`src/rtl/ball_mover.sv`:
```
// Breakout ball: steps the ball on each animation strobe, bounces it off walls, paddle and blocks, and tracks lives.
// Build option BALL_SPEEDUP_EN: the ball speeds up every SPEEDUP_N paddle bounces, up to MAX_SPEED.
module ball_mover #(
    parameter int S_SIZE    = 5,
    parameter int IX        = 320,
    parameter int IY        = 440,
    parameter int D_WIDTH   = 640,
    parameter int D_HEIGHT  = 480,
    parameter int SPEED     = 1,
    parameter int BUFF      = 2,
    parameter int LIVES     = 3,
    parameter int SPEEDUP_N = 8,
    parameter int MAX_SPEED = 4
) (
    input  logic        i_clk,
    input  logic        i_rst_n,
    input  logic        i_ani_stb,
    input  logic        i_animate,
    input  logic        mode,
    input  logic        start,
    input  logic [1:0]  hit_block,
    input  logic [11:0] i_x1,
    input  logic [11:0] i_x2,
    input  logic [11:0] i_py1,
    output logic [11:0] s_x,
    output logic [11:0] s_y,
    output logic [11:0] o_x1,
    output logic [11:0] o_x2,
    output logic [11:0] o_y1,
    output logic [11:0] o_y2,
    output logic        col_detected,
    output logic        o_x_dir,
    output logic        o_y_dir,
    output logic        o_lost,
    output logic [1:0]  lives,
    output logic        game_over
);
    // state | meaning
    // IDLE  | ball parked on the paddle, waiting for start
    // RUN   | ball in play, block hits accepted
    // ACK   | block hit acknowledged, waiting for hit_block to clear
    // OVER  | no lives left, frozen until mode drops
    typedef enum logic [1:0] {IDLE, RUN, ACK, OVER} state_t;

    state_t      state, state_nxt;
    logic [11:0] s_x_nxt, s_y_nxt;
    logic        x_dir_nxt, y_dir_nxt, col_nxt, lost_nxt, game_over_nxt;
    logic [1:0]  lives_nxt;
    logic [11:0] speed;
`ifdef BALL_SPEEDUP_EN
    logic [11:0] speed_nxt;
    logic [7:0]  bounce_q, bounce_nxt;
`else
    assign speed = 12'(SPEED);
`endif

    logic [12:0] x_w, y_w, spd_w, py_w;
    logic [11:0] centre_x;
    logic        wall_x, wall_t, pad_hit, out_bottom, move;

    assign x_w   = {1'b0, s_x};
    assign y_w   = {1'b0, s_y};
    assign spd_w = {1'b0, speed};
    assign py_w  = {1'b0, i_py1};

    // All comparisons run one bit wider so sums near 4095 cannot wrap.
    assign wall_x     = o_x_dir ? (x_w + 13'(S_SIZE) + spd_w >= 13'(D_WIDTH))
                                : (x_w <= 13'(S_SIZE) + spd_w);
    assign wall_t     = !o_y_dir && (y_w <= 13'(S_SIZE) + spd_w);
    assign pad_hit    = o_y_dir && (y_w + 13'(S_SIZE) >= py_w)
                        && (y_w + 13'(S_SIZE) <= py_w + 13'(BUFF))
                        && (s_x >= i_x1) && (s_x <= i_x2);
    assign out_bottom = y_w >= 13'(D_HEIGHT - S_SIZE);
    assign move       = i_ani_stb && i_animate;
    assign centre_x   = 12'((13'(i_x1) + 13'(i_x2)) >> 1);

    assign o_x1 = s_x - 12'(S_SIZE);
    assign o_x2 = s_x + 12'(S_SIZE);
    assign o_y1 = s_y - 12'(S_SIZE);
    assign o_y2 = s_y + 12'(S_SIZE);

    always_comb begin
        state_nxt     = state;
        s_x_nxt       = s_x;
        s_y_nxt       = s_y;
        x_dir_nxt     = o_x_dir;
        y_dir_nxt     = o_y_dir;
        col_nxt       = col_detected;
        lost_nxt      = 1'b0;
        lives_nxt     = lives;
        game_over_nxt = game_over;
`ifdef BALL_SPEEDUP_EN
        speed_nxt     = speed;
        bounce_nxt    = bounce_q;
`endif
        if (!mode) begin
            state_nxt     = IDLE;
            s_x_nxt       = 12'(IX);
            s_y_nxt       = 12'(IY);
            x_dir_nxt     = 1'b1;
            y_dir_nxt     = 1'b0;
            col_nxt       = 1'b0;
            lives_nxt     = 2'(LIVES);
            game_over_nxt = 1'b0;
`ifdef BALL_SPEEDUP_EN
            speed_nxt     = 12'(SPEED);
            bounce_nxt    = 8'd0;
`endif
        end else begin
            case (state)
                IDLE: begin
                    s_x_nxt   = centre_x;
                    s_y_nxt   = i_py1 - 12'(S_SIZE + 1);
                    x_dir_nxt = 1'b1;
                    y_dir_nxt = 1'b0;
                    col_nxt   = 1'b0;
                    if (start) state_nxt = RUN;
                end
                RUN, ACK: begin
                    if (out_bottom) begin
                        lost_nxt  = 1'b1;
                        lives_nxt = lives - 2'd1;
                        col_nxt   = 1'b0;
`ifdef BALL_SPEEDUP_EN
                        speed_nxt = 12'(SPEED);
`endif
                        if (lives == 2'd1) begin
                            game_over_nxt = 1'b1;
                            state_nxt     = OVER;
                        end else begin
                            state_nxt = IDLE;
                        end
                    end else if (state == RUN && hit_block != 2'b00 && !col_detected) begin
                        // A block hit swallows any strobe in the same cycle.
                        if (hit_block[1]) x_dir_nxt = !o_x_dir;
                        if (hit_block[0]) y_dir_nxt = !o_y_dir;
                        col_nxt   = 1'b1;
                        state_nxt = ACK;
                    end else begin
                        if (state == ACK && hit_block == 2'b00) begin
                            col_nxt   = 1'b0;
                            state_nxt = RUN;
                        end
                        if (move) begin
                            if (wall_x) x_dir_nxt = !o_x_dir;
                            else if (o_x_dir) s_x_nxt = s_x + speed;
                            else s_x_nxt = s_x - speed;
                            if (wall_t || pad_hit) y_dir_nxt = !o_y_dir;
                            else if (o_y_dir) s_y_nxt = s_y + speed;
                            else s_y_nxt = s_y - speed;
`ifdef BALL_SPEEDUP_EN
                            if (pad_hit) begin
                                if (bounce_q + 8'd1 >= 8'(SPEEDUP_N)) begin
                                    bounce_nxt = 8'd0;
                                    if (speed < 12'(MAX_SPEED)) speed_nxt = speed + 12'd1;
                                end else begin
                                    bounce_nxt = bounce_q + 8'd1;
                                end
                            end
`endif
                        end
                    end
                end
                OVER: ;
                default: state_nxt = IDLE;
            endcase
        end
    end

    always_ff @(posedge i_clk or negedge i_rst_n) begin
        if (!i_rst_n) begin
            state        <= IDLE;
            s_x          <= 12'(IX);
            s_y          <= 12'(IY);
            o_x_dir      <= 1'b1;
            o_y_dir      <= 1'b0;
            col_detected <= 1'b0;
            o_lost       <= 1'b0;
            lives        <= 2'(LIVES);
            game_over    <= 1'b0;
`ifdef BALL_SPEEDUP_EN
            speed        <= 12'(SPEED);
            bounce_q     <= 8'd0;
`endif
        end else begin
            state        <= state_nxt;
            s_x          <= s_x_nxt;
            s_y          <= s_y_nxt;
            o_x_dir      <= x_dir_nxt;
            o_y_dir      <= y_dir_nxt;
            col_detected <= col_nxt;
            o_lost       <= lost_nxt;
            lives        <= lives_nxt;
            game_over    <= game_over_nxt;
`ifdef BALL_SPEEDUP_EN
            speed        <= speed_nxt;
            bounce_q     <= bounce_nxt;
`endif
        end
    end
endmodule
```
`config.mk`:
```
export PLATFORM = asap7
export DESIGN_NAME = ball_mover
export DESIGN_NICKNAME = d
export VERILOG_FILES = /design/src/rtl/ball_mover.sv
export SDC_FILE = /design/constraint.sdc
export NUM_CORES = 1
export LEC_CHECK = 0
export ABC_CLOCK_PERIOD_IN_PS = 775
export BUFFER_PORTS_ARGS = -buffer_cell BUFx2_ASAP7_75t_R
export CORE_ASPECT_RATIO = 0.7
export CORE_MARGIN = 1.2
export CORE_UTILIZATION = 60
export CORNER = BC
export CTS_CLUSTER_DIAMETER = 10
export CTS_CLUSTER_SIZE = 14
export DETAILED_ROUTE_END_ITERATION = 10
export MAX_ROUTING_LAYER = M5
export PLACE_DENSITY = 0.86
export SYNTH_ARGS = -nofsm -noshare
export SYNTH_HDL_FRONTEND = slang
export SYNTH_SLANG_ARGS = --single-unit
```
`constraint.sdc`:
```
# times in ps, capacitances in fF
create_clock -name i_clk -period 775 [get_ports i_clk]
set_input_delay 38.75 -clock i_clk [delete_from_list [all_inputs] [get_ports i_clk]]
set_output_delay 38.75 -clock i_clk [all_outputs]
set_load 1 [all_outputs]
```
==> metrics, run 1 <==
Seq cells post-synth 33; sequential fraction of the synthesis area 14.2%; Fin Clk Skew 2.38 ps; largest net degree at the start of global routing 34; post-synthesis compound-gate area fraction 28.2%; Final setup viols 0; via count 7469; Layout fillers 751; DR pass1 iterations 4; reg2reg path depth 11; Simple-Gate Fraction of Synth Area 23.2%; Setup crit end kind register; Setup crit start kind register; maximum vdd drop 2.68 mV; DRT iter0 DRCs 273; clk slew on worst S/H paths between 15 and 20 ps; adder-cell share of the synthesized area 4.68%; critical path's slowest cell DFFASRHQNx1; core area approximately 140 sq um; hold crit path type primary input to async pin; first-pass GRT wire length roughly 3300 um; Worst path max stage delay 96 ps; H-tree depth 2; vias in the first global route 6505; Max-Cap Viols 0; XOR/XNOR Fraction of Synth Area 20.5%; CTS resizes 0; final worst slack between 300 and 400 ps; CTS sink cnt 33; crit path kind register to register; Post-Synthesis Cell Area 88.2 sq um; crit-path most repeated cell AO21x1; PD cells ~11000 mW/mm^2; setup TNS 0 ps; Initial Utilization 61.2%; Top delay family on crit path compound AO/OA/AOI/OAI gates; fraction of layout cells with a size suffix above 1 48.9%; num ports 123; area growth from synthesis to layout 8.99%; Worst EP arrival approximately 450 ps; Crit path buffers/inverters 1; dominant synthesized flop cell DFFASRHQNx1; total die area 212 sq um; power after layout around 1.1 mW; worst slack, placed 358 ps; RSZ-0062 raised after global routing no; post-synthesis cell count 743; Async SR Flop Fraction 100%; status finished clean; number of buffers created by CTS 5; synth warn 1; Final min period 426 ps; GPL Wtd Cong between 0.6 and 0.7; Final ANT Viol Nets 0; WP depth 11; LEAKAGE ~64 nW; commonest non-fill, non-tap cell in the layout BUFx2; Max Fclk 2.35 GHz; mean area per synthesized cell 0.119 sq um; residual DRC count 0; Avg Vias per Cell about 8; Final Hold Viols 0; I/O Buffers 122; hold-fix buffers at CTS 0; WL per Instance 2.28 um; Die Width 16.9 um; worst path cell trace INVx1, FAx1, FAx1, OA21x2, AO21x1, AND3x1, OA21x2, AO21x1, XNOR2x2, OA211x2, AO21x1; total setup buffers inserted after CTS 0; Layout Nets ~890; CTS Buffer Depth 2; Die H 12.5 um; Tcrit/Tclk final between 50% and 60%; synth unique cells 45; later-pin clock latency in the skew report 41 ps; most frequent cells in the layout BUFx2 (123), XNOR2x2 (87), AO21x1 (71); measured slew at the worst slew-check pin around 130 ps; Required @ worst endpoint 803 ps; Ant. Diodes 0; dpl hpwl roughly 1600 um; CTS tree done; FP Rows 37; final slew viol count 0; GRT Util Overall between 10 and 15%; Slew HR 58.5%; Detailed Route WL between 2000 and 2500 um; critical path peak fanout 19; main combinational cell family by area after synthesis compound AO/OA/AOI/OAI gates; Root Buffer BUFx4; grt total ovfl 0
-- Yosys cell counts (all sizes together), types with 6 or more instances --
library cell / number / area (sq um)
OA211: 25 / 2.92
OA21: 41 / 4.18
OR3: 27 / 2.36
OAI21: 22 / 2.57
AND2: 36 / 3.21
INV: 63 / 2.78
NOR2: 23 / 2.07
AO21: 71 / 6.21
AND3: 37 / 3.24
FA: 8 / 1.63
AND4: 16 / 1.63
OA22: 7 / 1.02
AND5: 6 / 0.700
NAND2: 27 / 2.36
XOR2: 26 / 4.17
MAJ: 19 / 2.49
XNOR2: 87 / 14.0
AOI21: 12 / 1.40
DFFASRHQN: 33 / 12.5
OR2: 24 / 2.10
BUF: 67 / 5.28
OR4: 13 / 1.34
AO32: 13 / 1.52
-- through the flow --
stage	hold slack [ps]	util, %	std cells	area (sq um)
after floorplan	13.0	-	775	89.6
after global placement	49.4	66.2	904	95.4
after detailed placement	49.6	66.2	904	95.4
after CTS	16.9	66.7	911	96.1
after global routing	14.0	66.7	911	96.1
final	12.4	66.7	911	96.1
-- metal layers --
metal	track usage (%)	wire length, um	vias to the layer above
M1	-	-	2735
M5	1.92	62	0
M4	3.04	274	90
M7	-	0	-
M6	-	0	0
M2	30.3	802	4035
M3	20.8	935	609
-- logic make-up (layout without fill, tap and decap cells) --
family	count (synthesis)	in the layout
and+or+nand+nor	219	219
AOI/OAI and AO/OA	220	220
xor gates and xnor gates	113	113
other	1	33
adders and majority gates	27	27
buffers and inverters	130	192
DFF	33	33
-- final timing paths --
check                                      start               endpoint  slack [ps]
setup / recovery             o_y_dir$_DFFE_PN0P_    s_y[10]$_DFFE_PN0P_         349
hold / removal                           i_rst_n     s_y[0]$_DFFE_PN0P_          12
setup reg to reg             o_y_dir$_DFFE_PN0P_    s_y[10]$_DFFE_PN0P_         349
hold reg to reg            game_over$_DFFE_PN0P_  game_over$_DFFE_PN0P_          50
max in group asynchronous                i_rst_n     s_y[8]$_DFFE_PN1P_         699
min in group i_clk                          mode   lives[0]$_DFFE_PN1P_          30
-- registers in the layout, summed over array words and instances (netlist names) --
name / count
col_detected: 1
game_over: 1
lives: 2
o_lost: 1
o_x_dir: 1
o_y_dir: 1
s_x: 12
s_y: 12
state: 2
-- area by class of cell --
class / count / area, sq um / share of cell area (%)
inverter: 63 / 2.78 / 2.90
clock buffer: 7 / 0.758 / 0.789
sequential: 33 / 12.5 / 13.0
timing repair buffer: 122 / 8.89 / 9.25
multi-input combinational: 579 / 67.6 / 70.3
tap: 74 / 2.16 / 2.24
tie: 33 / 1.44 / 1.50
-- power by group --
| part | total [mW] | internal, mW | switching, mW |
|---|---|---|---|
| Clock | 0.0444 | 0.0229 | 0.0215 |
| Combinational | 0.824 | 0.469 | 0.354 |
| Sequential | 0.195 | 0.0930 | 0.102 |
| Total | 1.06 | 0.585 | 0.478 |
No activity file was read; power rests on OpenSTA's default activity.
==> inputs of run 2 (changes only) <==
Settings changed: ABC_CLOCK_PERIOD_IN_PS 775 to 370, CORE_UTILIZATION 60 to 53, PLACE_DENSITY 0.86 to 0.8.
Clock period 775 ps to 370 ps, I/O delays scaled along.
==> run 2 against run 1 <==
Sequential share of layout area fell by 0.40 points. Worst setup slack got worse by 340 ps. Critical endpoint is now s_y[5]$_DFFE_PN1P_. Flip-flop and latch count did not move. Largest cell class unchanged.
==> metrics, run 2 (synthesis gave the netlist of run 1 again) <==
Comb pwr share 83.6% (+6.1 points); Sequential Power Share 12.0% (-6.3 points); WP depth 10 (-1); hold crit path type primary input to async pin; Setup crit start kind register; Avg Vias per Cell 8.04 (-1.9%); via count 7630 (+2.2%); Final ANT Viol Nets 0 (unchanged); worst path cell trace OA21x2, NOR2x1, AO21x1, AO32x1, OA21x2, AO22x1, OA22x2, OA31x2, NAND3x1, OA21x2; Fin Clk Skew 2.61 ps (+0.229 ps); maximum vdd drop 6.68 mV (+150%); Net Sw Frac 44.7% (-0.29 points); Clock Power Share 4.4% (+0.2 points); reg2reg path depth 10 (-1); Die Width 17.8 um (+5.5%); Tcrit/Tclk final 97.0% (+42 points); measured slew at the worst slew-check pin 138 ps (+5.11 ps); Worst EP arrival 387 ps (-67 ps); final slew viol count 0 (unchanged); Reg2Reg Setup Slack 11 ps (-338 ps); WL per Instance 2.28 um (+0.16%); Layout fillers 951 (+27%); Reg area 12.5 sq um (unchanged); Crit path buffers/inverters 0 (-1); Ant. Diodes 0 (unchanged); Worst path max stage delay 63 ps (-33 ps); residual DRC count 0 (unchanged); Final setup viols 0 (unchanged); Psw 1.03 mW (+110%); GRT Util Overall 14.0% (-0.98 points); grt total ovfl 0 (unchanged); Setup crit end kind register; DRT iter0 DRCs 160 (-41%); Max-Cap Viols 0 (unchanged); clk slew on worst S/H paths 17 ps (about the same); first-pass GRT wire length 3370 um (+2.8%); Detailed Route WL 2170 um (+4.3%); core area 161 sq um (+12%); RSZ-0062 raised after global routing no; number of buffers created by CTS 5 (unchanged); DR pass1 iterations 3 (-1); Die H 13.2 um (+5.2%); RR Startpoint s_y[0]$_DFFE_PN0P_; PD cells 23200 mW/mm^2 (+110%); critical path's slowest cell DFFASRHQNx1; Root Buffer BUFx4; Final Hold Viols 0 (unchanged); fraction of layout cells with a size suffix above 1 50.9% (+2.0 points); Required @ worst endpoint 398 ps (-405 ps); crit path kind register to register; crit-path most repeated cell OA21x2; H-tree depth 2 (unchanged); Largest regs s_x (12), s_y (12); critical path peak fanout 22 (+3); area of the multi-input gates 67.6 sq um (unchanged); dpl hpwl 1700 um (+4.5%); CTS sink cnt 33 (unchanged); final instance area 99.2 sq um (+3.2%); area growth from synthesis to layout 12.5%; status finished clean; Layout Nets 922 (+3.7%); internal power 1.27 mW (+120%); FP Rows 39 (+5.4%); most frequent cells in the layout BUFx2 (124), XNOR2x2 (87), AO21x1 (71); placed cells 940 (+4.0%); CTS tree done; Max Fclk 2.79 GHz (+19%); Non-Filler Instances 949 (+4.2%); Initial Utilization 54.6% (-6.6 points); commonest non-fill, non-tap cell in the layout BUFx2; I/O Buffers 122 (unchanged); LEAKAGE 66.8 nW (+4.5%); Final min period 359 ps (-67.0 ps); CTS Buffer Depth 2 (unchanged); total die area 235 sq um (+11%); Top delay family on crit path compound AO/OA/AOI/OAI gates; vias in the first global route 6560 (+0.85%); crit path from s_y[0]$_DFFE_PN0P_; largest net degree at the start of global routing 34 (unchanged); GPL Wtd Cong 0.639 (+1.1%); CP endpoint s_y[5]$_DFFE_PN1P_; DP Area 98.3 sq um (+3.1%); Slew HR 56.9% (-1.6 points); CTS resizes 0 (unchanged); setup TNS 0 ps (unchanged); num ports 123 (unchanged); later-pin clock latency in the skew report 42 ps (about the same); RR Endpoint s_y[5]$_DFFE_PN1P_
-- run 2: cell count changes in the layout (fill, tap and decap cells not counted), sizes merged --
cell,change
BUF,+33
INV,+1
-- run 2: area by class of cell --
cell class / count / share of cell area (%)
clock buffers: 7 / 0.764
clock inverters: 1 / 0.0735
inverters: 63 / 2.81
multi-input cells: 579 / 68.1
flip-flops and latches: 33 / 12.6
well taps: 78 / 2.29
tie cells: 33 / 1.46
repair buffers: 155 / 11.9
-- run 2: what timing repair did --
item,in CTS,in global routing
setup buffers,0,0
hold buffers,1,0
endpoints found under the setup margin,0,0
endpoints found under the hold margin,6,0
-- run 2: metrics by stage --
step,utilization (%),power (mW),setup slack [ps],hold slack (ps)
floorplan,-,1.86,15.2,-7.29
global placement,60.9,2.18,18.4,43.9
detailed placement,60.9,2.19,12.8,44.2
CTS,61.4,2.29,15.8,8.84
global route,61.4,2.38,0.0468,9.21
finish,61.4,2.30,11.0,6.27
-- run 2: metal layers --
metal,global-route usage (%),wire (um),up-vias
M7,-,0,-
M6,-,0,0
M5,2.20,68,0
M4,3.04,273,82
M3,18.3,934,610
M2,29.1,889,4136
M1,-,-,2802
-- run 2: how the worst min path moves through the flow --
| stage | start | end | slack, ps | cells after the start |
|---|---|---|---|---|
| after CTS | i_rst_n | game_over$_DFFE_PN0P_ | 9 | 2 |
| after floorplan | i_rst_n | lives[0]$_DFFE_PN1P_ | -7 | 0 |
| after global placement | i_rst_n | col_detected$_DFFE_PN0P_ | 44 | 1 |
| final | i_rst_n | col_detected$_DFFE_PN0P_ | 6 | 2 |
| after detailed placement | i_rst_n | col_detected$_DFFE_PN0P_ | 44 | 1 |
| after global routing | mode | lives[0]$_DFFE_PN1P_ | 9 | 2 |
-- run 2: power by group through the flow --
stage          Combinational [mW]  Clock, mW  Sequential (mW)
2_1_floorplan                1.63          0            0.234
3_3_place_gp                 1.90          0            0.277
3_5_place_dp                 1.91          0            0.279
4_1_cts                      1.92      0.101            0.275
5_1_grt                      1.99      0.105            0.282
6_report                     1.92      0.100            0.277
==> inputs of run 3 (changes only) <==
Settings changed: ABC_CLOCK_PERIOD_IN_PS 370 to 420, CORE_UTILIZATION 53 to 60, PLACE_DENSITY 0.8 to 0.86.
Clock period 370 ps to 420 ps, I/O delays scaled along.
==> run 3 against run 2 <==
Sequential power fell by 8.7%. Fmax decreased by 6.8%. Final cell count decreased by 1.9%. Global-route usage up 1.6 points. Die area down 9.9%. Critical path type unchanged. Critical endpoint is now s_y[10]$_DFFE_PN0P_.
==> metrics, run 3 (synthesis gave the netlist of run 1 again) <==
status finished clean; final slew viol count 0 (unchanged); residual DRC count 0 (unchanged); commonest non-fill, non-tap cell in the layout BUFx2; first-pass GRT wire length 3410 um (+1.3%); fraction of layout cells with a size suffix above 1 50.1% (-0.80 points); LEAKAGE 65.7 nW (-1.7%); fin util 67.9% (+6.5 points); FP Rows 37 (-5.1%); Worst EP arrival 413 ps (+26 ps); Final ANT Viol Nets 0 (unchanged); Max-Cap Viols 0 (unchanged); Tcrit/Tclk final 91.7% (-5.3 points); critical path's slowest cell DFFASRHQNx1; I/O Buffers 122 (unchanged); clk slew on worst S/H paths 16 ps (about the same); core area 144 sq um (-11%); Detailed Route WL 2170 um (+0.42%); Ant. Diodes 0 (unchanged); Initial Utilization 61.2% (+6.6 points); critical path peak fanout 12 (-45%); total die area 212 sq um (-9.9%); Avg Vias per Cell 8.14 (+1.3%); Crit path buffers/inverters 1 (+1); Slew HR 58.1% (+1.2 points); Worst path max stage delay 72 ps (+8 ps); maximum vdd drop 4.63 mV (-31%); later-pin clock latency in the skew report 41 ps (about the same); PD cells 20400 mW/mm^2 (-12%); Fin Clk Skew 2.21 ps (-0.393 ps); Final min period 385 ps (+26.1 ps); dpl hpwl 1710 um (+0.54%); Die Width 16.9 um (-5.2%); CTS tree done; WL per Instance 2.34 um (+2.4%); Top delay family on crit path compound AO/OA/AOI/OAI gates; GRT Util Overall 15.6% (+1.6 points); DRT iter0 DRCs 190 (+19%); GPL Wtd Cong 0.649 (+1.7%); setup TNS 0 ps (unchanged); Largest regs s_x (12), s_y (12); Final Hold Viols 0 (unchanged); Root Buffer BUFx4; grt total ovfl 0 (unchanged); total setup buffers inserted after CTS 0 (unchanged); number of buffers created by CTS 5 (unchanged); num ports 123 (unchanged); most frequent cells in the layout BUFx2 (124), XNOR2x2 (87), AO21x1 (71); RSZ-0062 raised after global routing no; H-tree depth 2 (unchanged); worst path cell trace INVx1, FAx1, FAx1, FAx1, OA21x2, AO21x1, AND3x1, OA21x2, AO21x1, XNOR2x2, OA211x2, AO21x1; hold crit path type primary input to async pin; via count 7582 (-0.63%); CTS sink cnt 33 (unchanged); Layout Nets 909 (-1.4%); vias in the first global route 6845 (+4.3%); area growth from synthesis to layout 11.0%; largest net degree at the start of global routing 34 (unchanged); power after layout 2.00 mW (-13%); Die H 12.5 um (-4.9%); CTS Buffer Depth 2 (unchanged); crit path kind register to register; Reg2Reg Setup Slack 35 ps (+24 ps); DR pass1 iterations 5 (+2); Setup crit start kind register; measured slew at the worst slew-check pin 134 ps (-3.80 ps); Setup crit end kind register; Final setup viols 0 (unchanged); Max Fclk 2.60 GHz (-6.8%); Required @ worst endpoint 448 ps (+50 ps)
[run 3: cell types whose count changed in the layout (fill, tap and decap cells not counted), sizes merged]
cell  change
INV       -1
BUF      -13
[run 3: worst paths after layout]
check / from / endpoint / cells after the start
max reg2reg: s_y[1]$_DFFE_PN0P_ / s_y[10]$_DFFE_PN0P_ / 12
max in group asynchronous: i_rst_n / s_x[8]$_DFFE_PN1P_ / 2
min reg2reg: game_over$_DFFE_PN0P_ / game_over$_DFFE_PN0P_ / 2
max: s_y[1]$_DFFE_PN0P_ / s_y[10]$_DFFE_PN0P_ / 12
min in group i_clk: mode / lives[0]$_DFFE_PN1P_ / 2
min: i_rst_n / state[0]$_DFFE_PN0P_ / 2
[run 3: final cells by class]
cell class,instances,area (sq um)
clock buffer,7,0.758
fill,767,46.2
sequential,33,12.5
tie,33,1.44
timing repair buffer,142,10.6
tap,74,2.16
inverter,63,2.78
multi-input combinational,579,67.6
[run 3: power by group]
group          switching [mW]  total, mW  internal, mW  leakage [nW]
combinational           0.778       1.66         0.886          61.4
clock                  0.0406     0.0828        0.0422         0.576
sequential             0.0818      0.253         0.171          3.76
total                   0.900       2.00          1.10          65.7
[run 3: per-stage QoR]
stage / setup slack (ps) / area (sq um) / hold slack [ps] / cells
after floorplan: 65.2 / 89.6 / -4.79 / 775
after global placement: 53.2 / 97.0 / 46.8 / 923
after detailed placement: 44.4 / 97.0 / 47.0 / 923
after CTS: 41.3 / 97.8 / 1.58 / 930
after global routing: 23.2 / 97.9 / 9.61 / 931
final: 34.9 / 97.9 / 7.84 / 931
[run 3: metal layers]
layer	wire length, um	up-vias	track usage [%]
M4	280	89	2.58
M6	0	0	-
M5	72	0	2.35
M2	825	4083	31.1
M1	-	2775	-
M7	0	-	-
M3	995	635	22.4
[run 3: timing repair]
item / 4_1_cts / 5_1_grt
gates resized for setup: 0 / 0
hold buffers: 0 / 1
endpoints found under the hold margin: 0 / 4
